==> src/rtl/mult_pkg.sv <==
// Shared types and constants for the shift-and-add multiplier.
// Holds the controller state encoding and the default operand width.
package mult_pkg;

    localparam int DEFAULT_WIDTH = 4;

    typedef enum logic [1:0] {
        IDLE = 2'd0,
        RUN  = 2'd1,
        DONE = 2'd2
    } state_t;

endpackage

==> src/rtl/sam_datapath.sv <==
// Operand, accumulator and counter registers for the shift-and-add multiplier.
// Also holds the magnitude, add/shift and result-negation logic, plus the product register.
module sam_datapath
    import mult_pkg::*;
#(
    parameter int WIDTH      = DEFAULT_WIDTH,
    parameter int EARLY_TERM = 1
) (
    input  logic                 clk,
    input  logic                 reset,
    input  logic                 load,
    input  logic                 step,
    input  logic                 signed_mode,
    input  logic [WIDTH-1:0]     a,
    input  logic [WIDTH-1:0]     b,
    output logic [2*WIDTH-1:0]   prod,
    output logic                 last
);

    localparam int PW = 2 * WIDTH;
    localparam int CW = $clog2(WIDTH + 1);

    logic [WIDTH-1:0] mcand;
    logic [WIDTH-1:0] mplier;
    logic [WIDTH-1:0] mplier_next;
    logic [WIDTH-1:0] a_mag;
    logic [WIDTH-1:0] b_mag;
    logic [PW-1:0]    acc;
    logic [PW-1:0]    acc_next;
    logic [PW-1:0]    addend;
    logic [PW-1:0]    result;
    logic [CW-1:0]    cnt;
    logic [CW-1:0]    cnt_next;
    logic             neg;

    // The most negative operand negates onto itself, which reads correctly as an unsigned magnitude.
    always_comb begin
        a_mag       = (signed_mode && a[WIDTH-1]) ? (~a + WIDTH'(1)) : a;
        b_mag       = (signed_mode && b[WIDTH-1]) ? (~b + WIDTH'(1)) : b;
        addend      = mplier[0] ? ({{WIDTH{1'b0}}, mcand} << cnt) : '0;
        acc_next    = acc + addend;
        mplier_next = mplier >> 1;
        cnt_next    = cnt + CW'(1);
        result      = neg ? (~acc_next + PW'(1)) : acc_next;
        last        = (cnt_next == CW'(WIDTH)) ||
                      ((EARLY_TERM != 0) && (mplier_next == '0));
    end

    always_ff @(posedge clk) begin
        if (reset) begin
            mcand  <= '0;
            mplier <= '0;
            acc    <= '0;
            cnt    <= '0;
            neg    <= 1'b0;
            prod   <= '0;
        end else if (load) begin
            mcand  <= a_mag;
            mplier <= b_mag;
            acc    <= '0;
            cnt    <= '0;
            neg    <= signed_mode & (a[WIDTH-1] ^ b[WIDTH-1]);
        end else if (step) begin
            acc    <= acc_next;
            mplier <= mplier_next;
            cnt    <= cnt_next;
            if (last) begin
                prod <= result;
            end
        end
    end

endmodule

==> src/rtl/shift_add_mult.sv <==
// Sequential shift-and-add multiplier: IDLE/RUN/DONE controller around sam_datapath.
// One partial product per RUN cycle, with optional early exit once the multiplier runs out of ones.
module shift_add_mult
    import mult_pkg::*;
#(
    parameter int WIDTH      = DEFAULT_WIDTH,
    parameter int EARLY_TERM = 1
) (
    input  logic                 clk,
    input  logic                 reset,
    input  logic                 start,
    input  logic                 signed_mode,
    input  logic [WIDTH-1:0]     a,
    input  logic [WIDTH-1:0]     b,
    output logic [2*WIDTH-1:0]   prod,
    output logic                 valid,
    output logic                 busy
);

    state_t state;
    logic   accept;
    logic   step;
    logic   last;

    assign accept = start && ((state == IDLE) || (state == DONE));
    assign step   = (state == RUN);

    sam_datapath #(
        .WIDTH      (WIDTH),
        .EARLY_TERM (EARLY_TERM)
    ) u_datapath (
        .clk         (clk),
        .reset       (reset),
        .load        (accept),
        .step        (step),
        .signed_mode (signed_mode),
        .a           (a),
        .b           (b),
        .prod        (prod),
        .last        (last)
    );

    // Start is only honoured outside RUN, so a request during a multiply is simply dropped.
    always_ff @(posedge clk) begin
        if (reset) begin
            state <= IDLE;
            valid <= 1'b0;
            busy  <= 1'b0;
        end else begin
            valid <= 1'b0;
            case (state)
                IDLE, DONE: begin
                    if (start) begin
                        state <= RUN;
                        busy  <= 1'b1;
                    end else begin
                        state <= IDLE;
                    end
                end
                RUN: begin
                    if (last) begin
                        state <= DONE;
                        busy  <= 1'b0;
                        valid <= 1'b1;
                    end
                end
                default: begin
                    state <= IDLE;
                    busy  <= 1'b0;
                end
            endcase
        end
    end

endmodule

==> config.mk <==
export PLATFORM = ihp-sg13g2
export DESIGN_NAME = shift_add_mult
export DESIGN_NICKNAME = d
export VERILOG_FILES = /design/src/rtl/mult_pkg.sv /design/src/rtl/sam_datapath.sv /design/src/rtl/shift_add_mult.sv
export SDC_FILE = /design/constraint.sdc
export NUM_CORES = 1
export LEC_CHECK = 0
export BUFFER_PORTS_ARGS = -buffer_cell sg13g2_buf_2
export CAP_MARGIN = 10
export CELL_PAD_IN_SITES_DETAIL_PLACEMENT = 1
export CELL_PAD_IN_SITES_GLOBAL_PLACEMENT = 2
export CORE_MARGIN = 22
export CORE_UTILIZATION = 39
export DETAILED_ROUTE_END_ITERATION = 7
export GPL_TIMING_DRIVEN = 0
export HOLD_SLACK_MARGIN = 0.03
export PLACE_DENSITY_LB_ADDON = 0.1
export SETUP_SLACK_MARGIN = 0.3
export SLEW_MARGIN = 25
export SYNTH_ARGS = -nofsm -noshare
export SYNTH_HDL_FRONTEND = slang
export SYNTH_SLANG_ARGS = --single-unit
export TNS_END_PERCENT = 20
==> constraint.sdc <==
create_clock -name clk -period 2.6 [get_ports clk]
set_input_delay 0.26 -clock clk [delete_from_list [all_inputs] [get_ports clk]]
set_output_delay 0.26 -clock clk [all_outputs]
set_load 0.02 [all_outputs]
==> ihp-sg13g2_excerpts/config.mk <==
# From ihp-sg13g2/config.mk (excerpt)
# A value set with ?= is a default, which the design's own settings replace.
export DONT_USE_CELLS += \
sg13g2_lgcp_1 \
sg13g2_sighold \
sg13g2_slgcp_1 \
sg13g2_dfrbp_2
export MIN_ROUTING_LAYER    ?= Metal2
export MAX_ROUTING_LAYER    ?= Metal5
==> ihp-sg13g2_excerpts/tech.lef <==
# From ihp-sg13g2/lef/sg13g2_tech.lef (excerpt)
LAYER Metal2
  TYPE ROUTING ;
  DIRECTION VERTICAL ;
  PITCH 0.48 ;
  WIDTH 0.20 ;
END Metal2
LAYER Metal3
  TYPE ROUTING ;
  DIRECTION HORIZONTAL ;
  PITCH 0.42 ;
  WIDTH 0.20 ;
END Metal3
LAYER Metal4
  TYPE ROUTING ;
  DIRECTION VERTICAL ;
  PITCH 0.48 ;
  WIDTH 0.20 ;
END Metal4
LAYER Metal5
  TYPE ROUTING ;
  DIRECTION HORIZONTAL ;
  PITCH 0.42 ;
  WIDTH 0.20 ;
END Metal5
# From ihp-sg13g2/lef/sg13g2_stdcell.lef (excerpt)
SITE CoreSite
  CLASS CORE ;
  SIZE 0.48 BY 3.78 ;
END CoreSite
==> ihp-sg13g2_excerpts/setRC.tcl <==
# From ihp-sg13g2/setRC.tcl (excerpt)
# kohm/um and pF/um, for estimates until the routed wires are extracted.
set_layer_rc -layer Metal2 -resistance 2.53519E-03 -capacitance 1.69121E-04
set_layer_rc -layer Metal3 -resistance 1.54329E-03 -capacitance 1.82832E-04
set_layer_rc -layer Metal4 -resistance 6.31424E-04 -capacitance 1.66454E-04
set_layer_rc -layer Metal5 -resistance 6.84051E-04 -capacitance 8.57431E-05
set_wire_rc -signal -resistance 2.07259E-03 -capacitance 1.73072E-04
set_wire_rc -clock -resistance 2.48603E-03 -capacitance 1.44812E-04
==> ihp-sg13g2_excerpts/cells.lib <==
/* Excerpt of the cell library that the flow read, with its values unchanged. It holds, for a
   selection of cell families, the type with the most instances after synthesis of run 1. It also
   covers part of the worst setup path after synthesis of run 1. Delay tables are given for some
   arcs of that path. Further tables are examples, with their first few index points only. Other
   cells, attributes and tables are omitted. */
/* ihp-sg13g2/lib/sg13g2_stdcell_typ_1p20V_25C.lib */
library (sg13g2_stdcell_typ_1p20V_25C) {
  delay_model : table_lookup;
  capacitive_load_unit (1,pf);
  leakage_power_unit : "1pW";
  time_unit : "1ns";
  voltage_unit : "1V";
  nom_temperature : 25;
  nom_voltage : 1.2;
  operating_conditions (sg13g2_stdcell_typ_1p20V_25C) {
    process : 1;
    temperature : 25;
    voltage : 1.2;
  }
  power_lut_template (POWER_7x7ds1) {
    variable_1 : input_transition_time;
    variable_2 : total_output_net_capacitance;
  }
  lu_table_template (TIMING_DELAY_7x7ds1) {
    variable_1 : input_net_transition;
    variable_2 : total_output_net_capacitance;
  }
  power_lut_template (passive_POWER_7x1ds1) {
    variable_1 : input_transition_time;
  }
  cell (sg13g2_a21oi_1) {
    area : 9.072;
    cell_leakage_power : 114.477;
    pin (Y) {
      direction : "output";
      function : "!((A1*A2)+B1)";
      max_capacitance : 0.3;
    }
    pin (A1) {
      direction : "input";
      capacitance : 0.00301392;
    }
    pin (A2) {
      direction : "input";
      capacitance : 0.00304949;
    }
    pin (B1) {
      direction : "input";
      capacitance : 0.00287829;
    }
  }
  cell (sg13g2_dfrbpq_1) {
    area : 48.9888;
    cell_leakage_power : 510.516;
    pin (Q) {
      direction : "output";
      function : "IQ";
      max_capacitance : 0.3;
    }
    pin (CLK) {
      direction : "input";
      capacitance : 0.00276968;
      internal_power () {
        rise_power (passive_POWER_7x1ds1) {
          index_1 ("0.0186, 0.0966");
          values ( \
            "0.0110468, 0.0106605" \
          );
        }
      }
    }
    pin (D) {
      direction : "input";
      capacitance : 0.00141962;
    }
    pin (RESET_B) {
      direction : "input";
      capacitance : 0.00508666;
    }
    ff (IQ,IQN) {
      clear : "RESET_B'";
      clocked_on : "CLK";
      next_state : "D";
    }
  }
  cell (sg13g2_nand2_1) {
    area : 7.2576;
    cell_leakage_power : 81.2456;
    pin (Y) {
      direction : "output";
      function : "!(A*B)";
      max_capacitance : 0.3;
    }
    pin (A) {
      direction : "input";
      capacitance : 0.00288593;
    }
    pin (B) {
      direction : "input";
      capacitance : 0.00297812;
    }
  }
  cell (sg13g2_nand4_1) {
    area : 10.8864;
    pin (Y) {
      direction : "output";
      function : "!(A*B*C*D)";
      max_capacitance : 0.3;
      timing () {
        related_pin : "D";
        timing_sense : negative_unate;
        timing_type : combinational;
        cell_fall (TIMING_DELAY_7x7ds1) {
          index_1 ("0.0186, 0.0966, 0.174, 0.3294, 0.6408, 1.263, 2.5074");
          index_2 ("0.001, 0.0234, 0.039, 0.0648, 0.108, 0.18, 0.3");
          values ( \
            "0.0829563, 0.26089, 0.383439, 0.585524, 0.924268, 1.4886, 2.429", \
            "0.108794, 0.289985, 0.412895, 0.615797, 0.954387, 1.51909, 2.45905", \
            "0.1265, 0.313436, 0.436884, 0.639755, 0.978807, 1.54337, 2.48389", \
            "0.15249, 0.354015, 0.480567, 0.684932, 1.02435, 1.58912, 2.53059", \
            "0.187634, 0.422377, 0.557601, 0.77073, 1.11463, 1.68012, 2.62139", \
            "0.228723, 0.531543, 0.685669, 0.918641, 1.28188, 1.86062, 2.80524", \
            "0.284925, 0.693449, 0.885356, 1.15815, 1.56272, 2.18255, 3.1595" \
          );
        }
      }
    }
    pin (A) {
      direction : "input";
      capacitance : 0.00287103;
    }
    pin (B) {
      direction : "input";
      capacitance : 0.00301034;
    }
    pin (C) {
      direction : "input";
      capacitance : 0.00302907;
    }
    pin (D) {
      direction : "input";
      capacitance : 0.00299934;
    }
  }
  cell (sg13g2_nor2_1) {
    area : 7.2576;
    cell_leakage_power : 82.9235;
    pin (Y) {
      direction : "output";
      function : "!(A+B)";
      max_capacitance : 0.3;
      internal_power () {
        related_pin : "B";
        rise_power (POWER_7x7ds1) {
          index_1 ("0.0186, 0.0966");
          index_2 ("0.001, 0.0234");
          values ( \
            "0.00214703, 0.00254861", \
            "0.00206685, 0.00230515" \
          );
        }
      }
    }
    pin (A) {
      direction : "input";
      capacitance : 0.00304068;
    }
    pin (B) {
      direction : "input";
      capacitance : 0.00291906;
    }
  }
  cell (sg13g2_nor2b_2) {
    area : 12.7008;
    pin (Y) {
      direction : "output";
      function : "!(A+!B_N)";
      max_capacitance : 0.6;
      timing () {
        related_pin : "B_N";
        timing_sense : positive_unate;
        timing_type : combinational;
        cell_rise (TIMING_DELAY_7x7ds1) {
          index_1 ("0.0186, 0.0966, 0.174, 0.3294, 0.6408, 1.263, 2.5074");
          index_2 ("0.001, 0.0468, 0.078, 0.1296, 0.216, 0.36, 0.6");
          values ( \
            "0.0785573, 0.213982, 0.30378, 0.452294, 0.700361, 1.11411, 1.80351", \
            "0.116584, 0.252127, 0.34221, 0.490906, 0.739416, 1.15316, 1.84362", \
            "0.14183, 0.278166, 0.368214, 0.51686, 0.765546, 1.17908, 1.86885", \
            "0.178896, 0.316831, 0.406917, 0.555457, 0.803968, 1.21797, 1.90772", \
            "0.230183, 0.372619, 0.462722, 0.611102, 0.859727, 1.27363, 1.96328", \
            "0.299348, 0.451771, 0.541562, 0.690273, 0.938432, 1.35275, 2.04218", \
            "0.39223, 0.563752, 0.653312, 0.801278, 1.05065, 1.46385, 2.15312" \
          );
        }
      }
    }
    pin (A) {
      direction : "input";
      capacitance : 0.00567165;
    }
    pin (B_N) {
      direction : "input";
      capacitance : 0.00268047;
    }
  }
}
* The excerpt's cells in the synthesized netlist of run 1 *
cells by type
  cell                           number  area (µm²)
  nor2_1                         41      297.6
  dfrbpq_1                       32      1567.6
  a21oi_1                        30      272.2
  nand2_1                        30      217.7
  nand4_1                        7       76.2
  nor2b_2                        1       12.7
  types not in the excerpt (24)  149     1663.6
  total                          290     4107.6

* Worst setup path after synthesis of run 1, arc by arc *
OpenSTA, ideal clock, no wires.

launch
  path type = register to register
  launch clock arrival = 0.0000 ns

arc by arc
  cell      arc       edges         input transition (ns)  fanout  load (pF)  cell delay (ns)
  dfrbpq_1  CLK to Q  rise to rise  0.0000                 5       0.0146     0.1870
  nor2b_2   B_N to Y  rise to rise  0.0695                 9       0.0266     0.1792
  nand4_1   D to Y    rise to fall  0.1266                 4       0.0117     0.2032
  a22oi_1   B2 to Y   fall to rise  0.1670                 4       0.0119     0.1681
  o21ai_1   A2 to Y   rise to fall  0.1562                 6       0.0212     0.1795
  o21ai_1   A1 to Y   fall to rise  0.1456                 5       0.0217     0.2608
  mux2_1    S to X    rise to fall  0.2493                 1       0.0033     0.2148
  o21ai_1   A1 to Y   fall to rise  0.0364                 4       0.0151     0.1726
  nor3_2    B to Y    rise to fall  0.1834                 1       0.0058     0.0794
  nor4_2    A to Y    fall to rise  0.0511                 2       0.0060     0.1517
  a21o_1    A2 to X   rise to rise  0.1154                 1       0.0029     0.1299
  nand3_1   A to Y    rise to fall  0.0295                 1       0.0014     0.0501

end of the path
  arrival = 1.9764 ns
  required time = 2.4749 ns
  setup slack = 0.4985 ns

==> results of run 1 <==
-- cells in the mapped netlist --
cell | n | share of area
nor2_1 | 41 | 0.072
dfrbpq_1 | 32 | 0.38
a21oi_1 | 30 | 0.066
nand2_1 | 30 | 0.053
xnor2_1 | 24 | 0.085
o21ai_1 | 16 | 0.035
nand3_1 | 14 | 0.031
nor2b_1 | 12 | 0.027
buf_1 | 11 | 0.019
and2_1 | 8 | 0.018
xor2_1 | 8 | 0.028
mux2_1 | 7 | 0.031
nand4_1 | 7 | 0.019
nor3_1 | 7 | 0.015
nand2b_1 | 6 | 0.013
nand3b_1 | 6 | 0.019
a21o_1 | 5 | 0.015
a22oi_1 | 5 | 0.013
inv_1 | 5 | 0.0066
or2_1 | 5 | 0.011
a221oi_1 | 2 | 0.0071
and4_1 | 1 | 0.0035
buf_4 | 1 | 0.0035
buf_8 | 1 | 0.0057
nor2b_2 | 1 | 0.0031
nor3_2 | 1 | 0.0040
nor4_2 | 1 | 0.0053
or3_1 | 1 | 0.0031
or4_1 | 1 | 0.0035
tiehi | 1 | 0.0018
-- power by group --
part           total [mW]  switching [mW]  internal (mW)
clock network       0.250           0.123          0.127
registers           0.699          0.0105          0.688
logic               0.109          0.0667         0.0422
total                1.06           0.200          0.857
-- layout make-up --
class	instances	share of cell area
repair buffers	50	0.0865
plain buffers	13	0.0241
clock buffers	9	0.0267
flip-flops and latches	32	0.321
inverters	5	0.00557
multi-input cells	239	0.489
tie cells	32	0.0475
-- routing by layer --
metal | up-vias | global-route usage
Metal2 | 983 | 0.148
Metal1 | 1161 | -
Metal3 | 47 | 0.0906
Metal4 | 0 | 0
Metal5 | - | 0
-- repair_timing --
item                       in CTS  in global routing
resized for setup               1                  6
setup endpoints to repair       5                  9
setup buffers                   9                  9
pin swaps                       7                 11
cloned                          0                  0
-- worst max-delay path, cell delays in order, from the launching register on --
cell and delay (ps):
dfrbpq_1 180, buf_8 80, buf_4 90, nor2b_2 60, buf_4 120, nand4_1 160, a22oi_1 180, o21ai_1 130
buf_1 100, buf_2 100, o21ai_1 100, o21ai_1 120, nand2_2 90, buf_1 100, nor3_2 50, nor4_2 150
nand4_1 150, nand3_1 70
-- metrics by stage --
stage	utilization	hold slack (ps)	setup WS (ps)	cells	power, mW
2_1_floorplan	-	289	499	321	0.773
3_3_place_gp	0.450	299	60.3	342	0.807
3_5_place_dp	0.458	305	-111	353	0.814
4_1_cts	0.478	212	320	371	1.06
5_1_grt	0.487	222	270	380	1.10
6_report	0.487	217	437	380	1.06
-- worst paths after layout --
| check | from | end | slack, ps | cells after the start |
|---|---|---|---|---|
| max reg2reg | u_datapath.cnt[2] | u_datapath.prod[7] | 440 | 17 |
| min reg2reg | busy | busy | 310 | 2 |
| min | a[0] | u_datapath.mcand[0] | 220 | 3 |
| max | u_datapath.cnt[2] | u_datapath.prod[7] | 440 | 17 |
-- cells by family (layout without fill, tap and decap cells) --
kind of cell	Yosys count	in the layout	share of synthesized area
compound gates	58	58	0.137
simple gates	142	142	0.300
other cells	1	32	0.00177
mux	7	7	0.0309
buf+inv	18	77	0.0353
flops	32	32	0.382
xor+xnor	32	32	0.113
-- cells in the final DEF, fill, tap and decap left out, types with 2 or more instances in the layout --
cell type and instances:
nand3b_1 6, nand4_1 7, buf_1 34, or2_1 5, xor2_1 8, inv_1 5
buf_2 25, a21oi_1 30, buf_4 12, o21ai_1 16, and2_1 8, a22oi_1 5
nand3_1 14, mux2_1 7, tiehi 32, nor2b_1 12, dfrbpq_1 32, nand2b_1 6
xnor2_1 24, nand2_1 29, a221oi_1 2, a21o_1 5, nor2_1 41, nor3_1 7
-- registers in the layout, summed over array words and instances (netlist names) --
name	flops
u_datapath.acc	8
state	2
u_datapath.mplier	4
u_datapath.neg	1
u_datapath.mcand	4
busy	1
u_datapath.prod	8
valid	1
u_datapath.cnt	3
==> impl_metrics.env, run 1 <==
export IMPL_setup_violations=0
export IMPL_fin_setup_tns_ps=0
export IMPL_grt_pass1_vias=2243
export IMPL_cts_tree="built"
export IMPL_drtAntennaViolNets=0
export IMPL_arrival_ps=2260
export IMPL_grtUsageTotal=0.0578
export IMPL_required_ps=2700
export IMPL_clk_path_buf_depth=2
export IMPL_dp_hpwl_um=6720
export IMPL_die_w_um=147
export IMPL_cts_buffers=9
export IMPL_worstMarginPinSlew_ps=305
export IMPL_outcome="finished, final reports clean"
export IMPL_fillers=744
export IMPL_cts_sinks=32
export IMPL_firstDrtPassIters=4
export IMPL_insertion_delay_ps=220
export IMPL_p_leak_nw=301
export IMPL_seq_area_frac_synth=0.382
export IMPL_cp_start_kind="register"
export IMPL_synthCells=290
export IMPL_insertedDiodeCount=0
export IMPL_min_period_over_period=0.832
export IMPL_finalMaxSlewViolations=0
export IMPL_via_count=2191
export IMPL_dpl_cell_area_um2=4600
export IMPL_fmax_mhz=462
export IMPL_grt_pass1_wl_um=13900
export IMPL_rows=26
export IMPL_wl_metal4_um=207
export IMPL_taps=0
export IMPL_syn_area_um2=4110
export IMPL_period_minus_slack_ps=2160
export IMPL_wl_per_cell_um=23.0
export IMPL_peakVddDrop_uv=4790
export IMPL_cap_violations=0
export IMPL_avgSynthCellArea_um2=14.2
export IMPL_maxUsedRoutingLayer="Metal4"
export IMPL_yosysUniqueCellTypes=30
export IMPL_nets=394
export IMPL_drc=0
export IMPL_metal2_length_um=4660
export IMPL_port_buffers=21
export IMPL_register_area_um2=1570
export IMPL_timing_final_hold_violations=0
export IMPL_coreArea_um2=10000
export IMPL_grt_max_degree=9
export IMPL_p_per_area_nw_per_um2=216
export IMPL_gp_congestion=0.481
export IMPL_drive_above_1_share=0.111
export IMPL_initial_core_util=0.409
export IMPL_dieArea_um2=21500
export IMPL_slew_limit_headroom=0.878
export IMPL_multi_input_area_um2=2390
export IMPL_ioPinCount=22
export IMPL_areaGrowthSynthToFinish_pct=19.0
export IMPL_wl_metal3_um=3870
export IMPL_routed_wl_um=8740
export IMPL_fin_worst_skew_ps=4.74
export IMPL_final_area_um2=4890
export IMPL_synth_warnings=1
export IMPL_worstSetupEndpointType="register"
export IMPL_htreeDepth=3
export IMPL_path_max_fanout=8
export IMPL_drt_iter0_markers=116
export IMPL_crit_type="reg2reg"
export IMPL_ys_ff_latch=32
export IMPL_cts_root_buffer="buf_4"
export IMPL_min_path_type="in2reg"
export IMPL_antenna_found_initial=0
export IMPL_fanout_violations=0
export IMPL_grt_ovfl_total=0
export IMPL_die_h_um=147
export IMPL_rsz0062_at_grt="no"
export IMPL_clk_pin_slew_ps=40
export IMPL_ctsHoldBuffers=0
export IMPL_vias_per_cell=5.77
Note: power is estimated with default switching activity, not from simulation.
==> run 2, diff against run 1 <==
==> constraint.sdc (replaced) <==
create_clock -name clk -period 2.1 [get_ports clk]
set_input_delay 0.21 -clock clk [delete_from_list [all_inputs] [get_ports clk]]
set_output_delay 0.21 -clock clk [all_outputs]
set_load 0.02 [all_outputs]
==> impl_metrics.env, run 2 (synthesis results as in run 1) <==
export IMPL_period_minus_slack_ps=2090
export IMPL_routed_wl_um=9090
export IMPL_required_ps=2200
export IMPL_die_h_um=147
export IMPL_wl_metal3_um=3900
export IMPL_path_max_fanout=6
export IMPL_outcome="finished, final reports clean"
export IMPL_r2r_start="u_datapath.cnt[2]"
export IMPL_die_w_um=147
export IMPL_holdPathStages=3
export IMPL_drtAntennaViolNets=0
export IMPL_fillers=759
export IMPL_cap_violations=0
export IMPL_taps=0
export IMPL_fmax_mhz=478
export IMPL_grt_pass1_wl_um=14800
export IMPL_cts_root_buffer="buf_4"
export IMPL_dieArea_um2=21500
export IMPL_combPwrFrac=0.102
export IMPL_cp_start_kind="register"
export IMPL_clkPwrFrac=0.265
export IMPL_total_power_mw=1.37
export IMPL_drc=0
export IMPL_p_seq_frac=0.633
export IMPL_peakVddDrop_uv=2540
export IMPL_via_count=2191
export IMPL_netSwitchingFraction=0.195
export IMPL_grt_max_degree=9
export IMPL_firstDrtPassIters=4
export IMPL_wl_metal4_um=148
export IMPL_crit_type="reg2reg"
export IMPL_fin_setup_tns_ps=0
export IMPL_grt_pass1_vias=2372
export IMPL_use_metal3=0.0948
export IMPL_p_per_area_nw_per_um2=270
export IMPL_ioPinCount=22
export IMPL_busiest_layer="Metal2"
export IMPL_worstSetupEndpointType="register"
export IMPL_fanout_violations=0
export IMPL_rsz0062_at_grt="yes"
export IMPL_finalMaxSlewViolations=0
export IMPL_use_metal2=0.158
export IMPL_grt_ovfl_total=0
export IMPL_use_metal4=0
export IMPL_coreArea_um2=10000
export IMPL_min_period_over_period=0.996
export IMPL_rows=26
export IMPL_p_switching_uw=266
export IMPL_nets=403
export IMPL_insertion_delay_ps=230
export IMPL_port_buffers=21
export IMPL_p_leak_nw=287
export IMPL_cts_tree="built"
export IMPL_drt_iter0_markers=69
export IMPL_areaGrowthSynthToFinish_pct=23.1
export IMPL_grtUsageTotal=0.0614
export IMPL_reg_top3="u_datapath.acc: 8 flops, u_datapath.prod: 8 flops"
export IMPL_clk_path_buf_depth=2
export IMPL_gp_congestion=0.482
export IMPL_worst_r2r_endpoint="u_datapath.prod[5]"
export IMPL_worstMarginPinSlew_ps=285
export IMPL_r2r_setup_slack_ps=9
export IMPL_min_path_type="in2reg"
export IMPL_wl_per_cell_um=23.0
export IMPL_slew_limit_headroom=0.886
export IMPL_postLayoutCoreUtil=0.503
export IMPL_mostFrequentLayoutCell="buf_1"
export IMPL_antenna_found_initial=0
export IMPL_metal2_length_um=5040
export IMPL_r2r_cells=16
export IMPL_vias_per_cell=5.53
export IMPL_dp_slack_ps=-600
export IMPL_p_int_mw=1.10
export IMPL_cts_buffers=9
export IMPL_holdPathEnd="u_datapath.mcand[0]"
export IMPL_setup_slack_ps=8.80
export IMPL_timing_final_hold_violations=0
export IMPL_setup_violations=0
export IMPL_drive_above_1_share=0.121
export IMPL_insertedDiodeCount=0
export IMPL_final_cell_mix="buf_1 (48), nor2_1 (41), tiehi (32), a21oi_1 (30), dfrbpq_1 (30)"
export IMPL_htreeDepth=3
export IMPL_fin_worst_skew_ps=8.15
export IMPL_arrival_ps=2200
export IMPL_min_delay_start="a[0]"
export IMPL_initial_core_util=0.409
export IMPL_cts_sinks=32
export IMPL_dp_hpwl_um=6800
export IMPL_clk_pin_slew_ps=40
run 2: final cells by class:
type,instances,area [um2],share of cell area
tie,32,232,0.0459
clock buffer,16,181,0.0359
inverter,5,29.0,0.00574
sequential,32,1570,0.311
timing repair buffer,59,530,0.105
buffer,13,120,0.0237
multi-input combinational,239,2400,0.473
run 2: what timing repair did:
action / in CTS / in global routing
setup endpoints to repair: 11 / 10
gates resized for setup: 13 / 1
setup buffers: 26 / 1
pin swaps: 14 / 8
hold buffers: 0 / 0
run 2: how the worst max path moves through the flow:
stage	start	depth (start not counted)	slack, ps	end
floorplan	u_datapath.cnt[2]	12	50	u_datapath.prod[7]
global placement	u_datapath.mplier[0]	11	-370	u_datapath.prod[7]
detailed placement	u_datapath.cnt[2]	14	-600	u_datapath.prod[7]
CTS	u_datapath.cnt[2]	16	40	u_datapath.prod[7]
global route	u_datapath.cnt[2]	16	-150	u_datapath.prod[7]
finish	u_datapath.cnt[2]	16	9	u_datapath.prod[5]
run 2: through the flow:
step	cell area (um2)	hold slack, ps	instances
3_5_place_dp	4600	305	353
6_report	5060	175	396
2_1_floorplan	4330	289	321
5_1_grt	5060	153	396
4_1_cts	5050	163	395
3_3_place_gp	4530	301	342
run 2: routing by layer:
metal / part of all wire / vias up
Metal1: - / 1191
Metal2: 0.55 / 968
Metal3: 0.43 / 32
Metal4: 0.016 / 0
Metal5: 0 / -
run 2: worst max-delay path, cell delays in order (launching register included):
cell,delay (ps)
dfrbpq_1,190
buf_8,80
buf_16,70
nor2b_2,70
buf_8,90
nand4_1,150
a22oi_1,170
o21ai_1,140
o21ai_1,110
buf_2,120
buf_1,100
a21o_1,120
o21ai_1,60
xnor2_1,130
xnor2_1,140
or4_1,200
nand3_1,50
run 2: power by group through the flow:
stage	combinational (mW)	clock, mW	sequential, mW
floorplan	0.0829	0	0.875
global placement	0.126	0	0.875
detailed placement	0.134	0	0.875
CTS	0.140	0.373	0.865
global route	0.159	0.404	0.867
finish	0.140	0.362	0.866
==> run 3, diff against run 2 <==
--- a/config.mk
+++ b/config.mk
@@ -5,13 +5,15 @@
 export SDC_FILE = /design/constraint.sdc
 export NUM_CORES = 1
 export LEC_CHECK = 0
-export BUFFER_PORTS_ARGS = -buffer_cell sg13g2_buf_2
+export ABC_AREA = 1
 export CAP_MARGIN = 10
 export CELL_PAD_IN_SITES_DETAIL_PLACEMENT = 1
 export CELL_PAD_IN_SITES_GLOBAL_PLACEMENT = 2
+export CORE_ASPECT_RATIO = 0.8
 export CORE_MARGIN = 22
 export CORE_UTILIZATION = 39
 export DETAILED_ROUTE_END_ITERATION = 7
+export DONT_BUFFER_PORTS = 1
 export GPL_TIMING_DRIVEN = 0
 export HOLD_SLACK_MARGIN = 0.03
 export PLACE_DENSITY_LB_ADDON = 0.1
==> impl_metrics.env, run 3 <==
export IMPL_outcome="finished, final reports clean"
export IMPL_netSwitchingFraction=0.200
export IMPL_final_cell_mix="nand2_1 (39), buf_1 (33), tiehi (32), o21ai_1 (31), dfrbpq_1 (29)"
export IMPL_cts_root_buffer="buf_4"
export IMPL_htreeDepth=3
export IMPL_fin_setup_tns_ps=0
export IMPL_clk_pin_slew_ps=40
export IMPL_period_minus_slack_ps=1770
export IMPL_reg_top3="u_datapath.acc: 8 flops, u_datapath.prod: 8 flops"
export IMPL_die_h_um=129
export IMPL_cp_start_kind="register"
export IMPL_synthTopCellsByArea="dfrbpq_1 (44%), nand2_1 (10%), o21ai_1 (7.9%)"
export IMPL_worstMarginPinSlew_ps=240
export IMPL_drt_iter0_markers=47
export IMPL_insertedDiodeCount=0
export IMPL_syn_area_um2=3560
export IMPL_holdPathStages=2
export IMPL_required_ps=2210
export IMPL_grt_pass1_wl_um=11500
export IMPL_worst_r2r_endpoint="u_datapath.prod[7]"
export IMPL_cts_sinks=32
export IMPL_wl_per_cell_um=22.5
export IMPL_dp_hpwl_um=5690
export IMPL_yosysUniqueCellTypes=26
export IMPL_drtAntennaViolNets=0
export IMPL_combPwrFrac=0.111
export IMPL_taps=0
export IMPL_synthCells=261
export IMPL_fanout_violations=0
export IMPL_timing_final_hold_violations=0
export IMPL_cts_tree="built"
export IMPL_metal2_length_um=4080
export IMPL_fmax_mhz=566
export IMPL_yosys_area_top_type_share=0.441
export IMPL_gp_congestion=0.481
export IMPL_peakVddDrop_uv=3390
export IMPL_nets=348
export IMPL_dieArea_um2=19500
export IMPL_fillers=671
export IMPL_grtUsageTotal=0.0552
export IMPL_mostFrequentLayoutCell="nand2_1"
export IMPL_p_leak_nw=269
export IMPL_ctsHoldBuffers=0
export IMPL_r2r_cells=18
export IMPL_ys_flop_type="dfrbpq_1"
export IMPL_p_switching_uw=270
export IMPL_wl_metal4_um=17
export IMPL_arrival_ps=1870
export IMPL_min_period_over_period=0.841
export IMPL_die_w_um=151
export IMPL_cts_buffers=9
export IMPL_finalMaxSlewViolations=0
export IMPL_drive_above_1_share=0.153
export IMPL_p_int_mw=1.08
export IMPL_p_seq_frac=0.660
export IMPL_r2r_setup_slack_ps=330
export IMPL_setup_violations=0
export IMPL_ys_ff_latch=32
export IMPL_grt_pass1_vias=1922
export IMPL_dpl_cell_area_um2=3830
export IMPL_crit_type="reg2reg"
export IMPL_via_count=1814
export IMPL_grt_ovfl_total=0
export IMPL_initial_core_util=0.402
export IMPL_clk_path_buf_depth=2
export IMPL_worstSetupEndpointType="register"
export IMPL_fin_worst_skew_ps=5.07
export IMPL_port_buffers=0
export IMPL_rsz0062_at_grt="yes"
export IMPL_grt_max_degree=9
export IMPL_synth_largest_area_cell="dfrbpq_1"
export IMPL_ioPinCount=22
export IMPL_insertion_delay_ps=220
export IMPL_avgSynthCellArea_um2=13.6
export IMPL_synth_most_common_cell="nand2_1"
export IMPL_synth_warnings=1
export IMPL_min_path_type="in2reg"
export IMPL_routed_wl_um=7510
export IMPL_wl_metal3_um=3420
export IMPL_min_delay_start="a[3]"
export IMPL_clkPwrFrac=0.228
export IMPL_synthTopCellsByCount="nand2_1 (50), dfrbpq_1 (32), o21ai_1 (31)"
export IMPL_holdPathEnd="u_datapath.mcand[3]"
export IMPL_antenna_found_initial=0
export IMPL_drc=0
export IMPL_areaGrowthSynthToFinish_pct=20.0
export IMPL_r2r_start="u_datapath.cnt[0]"
export IMPL_final_area_um2=4270
export IMPL_cap_violations=0
export IMPL_p_per_area_nw_per_um2=316
export IMPL_seq_area_frac_synth=0.441
export IMPL_path_max_fanout=5
export IMPL_vias_per_cell=5.43
export IMPL_firstDrtPassIters=4
export IMPL_slew_limit_headroom=0.904
export IMPL_rows=22
export IMPL_timing_hold_ws_ps=96.1
export IMPL_coreArea_um2=8860
-- run 3: changes by cell type in the layout (fill, tap and decap cells not counted), sizes merged, moves of 7 or more --
cell / delta
buf: -41
nand2: +26
inv: +25
nor2: -18
o21ai: +15
xnor2: -15
and2: -8
nor2b: -8
mux2: -7
-- run 3: logic make-up (layout without fill, tap and decap cells) --
group | Yosys count | after routing | synth area share
other cells | 1 | 32 | 0.00204
buf+inv | 35 | 77 | 0.0627
compound gates | 64 | 64 | 0.170
xor+xnor | 14 | 14 | 0.0571
simple gates | 115 | 115 | 0.268
flops | 32 | 32 | 0.441
-- run 3: how the worst max path moves through the flow --
stage / to / slack [ps] / start
final: u_datapath.prod[7] / 330 / u_datapath.cnt[0]
after global routing: u_datapath.prod[7] / 170 / u_datapath.mplier[0]
after CTS: u_datapath.prod[7] / 300 / u_datapath.cnt[1]
after detailed placement: u_datapath.prod[7] / 110 / u_datapath.cnt[1]
after global placement: u_datapath.prod[7] / 170 / u_datapath.mplier[0]
after floorplan: u_datapath.prod[7] / 510 / u_datapath.cnt[0]
-- run 3: area by class of cell --
class                   count  area [um2]  share of cell area
multi-input cells         193        1830               0.429
flip-flops and latches     32        1570               0.368
repair buffers             33         261              0.0612
tie cells                  32         232              0.0544
inverters                  30         187              0.0438
clock buffers               9         131              0.0306
plain buffers               5        52.6              0.0123
-- run 3: critical path, stage by stage, from the launching register on --
cell and delay, ps:
dfrbpq_2 220, buf_2 100, o21ai_1 180, a21oi_2 120, buf_1 90, a21oi_1 90, nor2b_2 60, nand2_1 50
nand2_2 60, nand2_2 40, nand2_2 60, xnor2_1 100, buf_2 110, a21oi_2 100, nand2_2 60, nand2_1 40
nand2_1 50, nor2b_2 90, nor2b_2 40
-- run 3: power by group through the flow --
stage | Combinational [mW] | Sequential, mW | Clock (mW)
CTS | 0.135 | 0.892 | 0.312
finish | 0.150 | 0.891 | 0.308
global route | 0.169 | 0.894 | 0.333
floorplan | 0.0972 | 0.894 | 0
global placement | 0.122 | 0.900 | 0
detailed placement | 0.128 | 0.901 | 0
-- run 3: through the flow --
step                       util  worst slack, ps  total power, mW  std cells
after floorplan               -              509            0.991        292
after global placement    0.427              169             1.02        292
after detailed placement  0.432              114             1.03        298
after CTS                 0.460              300             1.34        319
after global routing      0.482              169             1.40        334
final                     0.482              333             1.35        334
-- run 3: metal layers --
metal	vias to the layer above	global-route usage	part of all wire
Metal1	996	-	-
Metal2	814	0.135	0.54
Metal3	4	0.0917	0.46
Metal4	0	0	0.0023
Metal5	-	0	0
-- run 3: timing repair --
action	CTS	global route
gates resized for setup	10	17
pin swaps	9	18
setup buffers	12	15
endpoints found under the setup margin	4	5
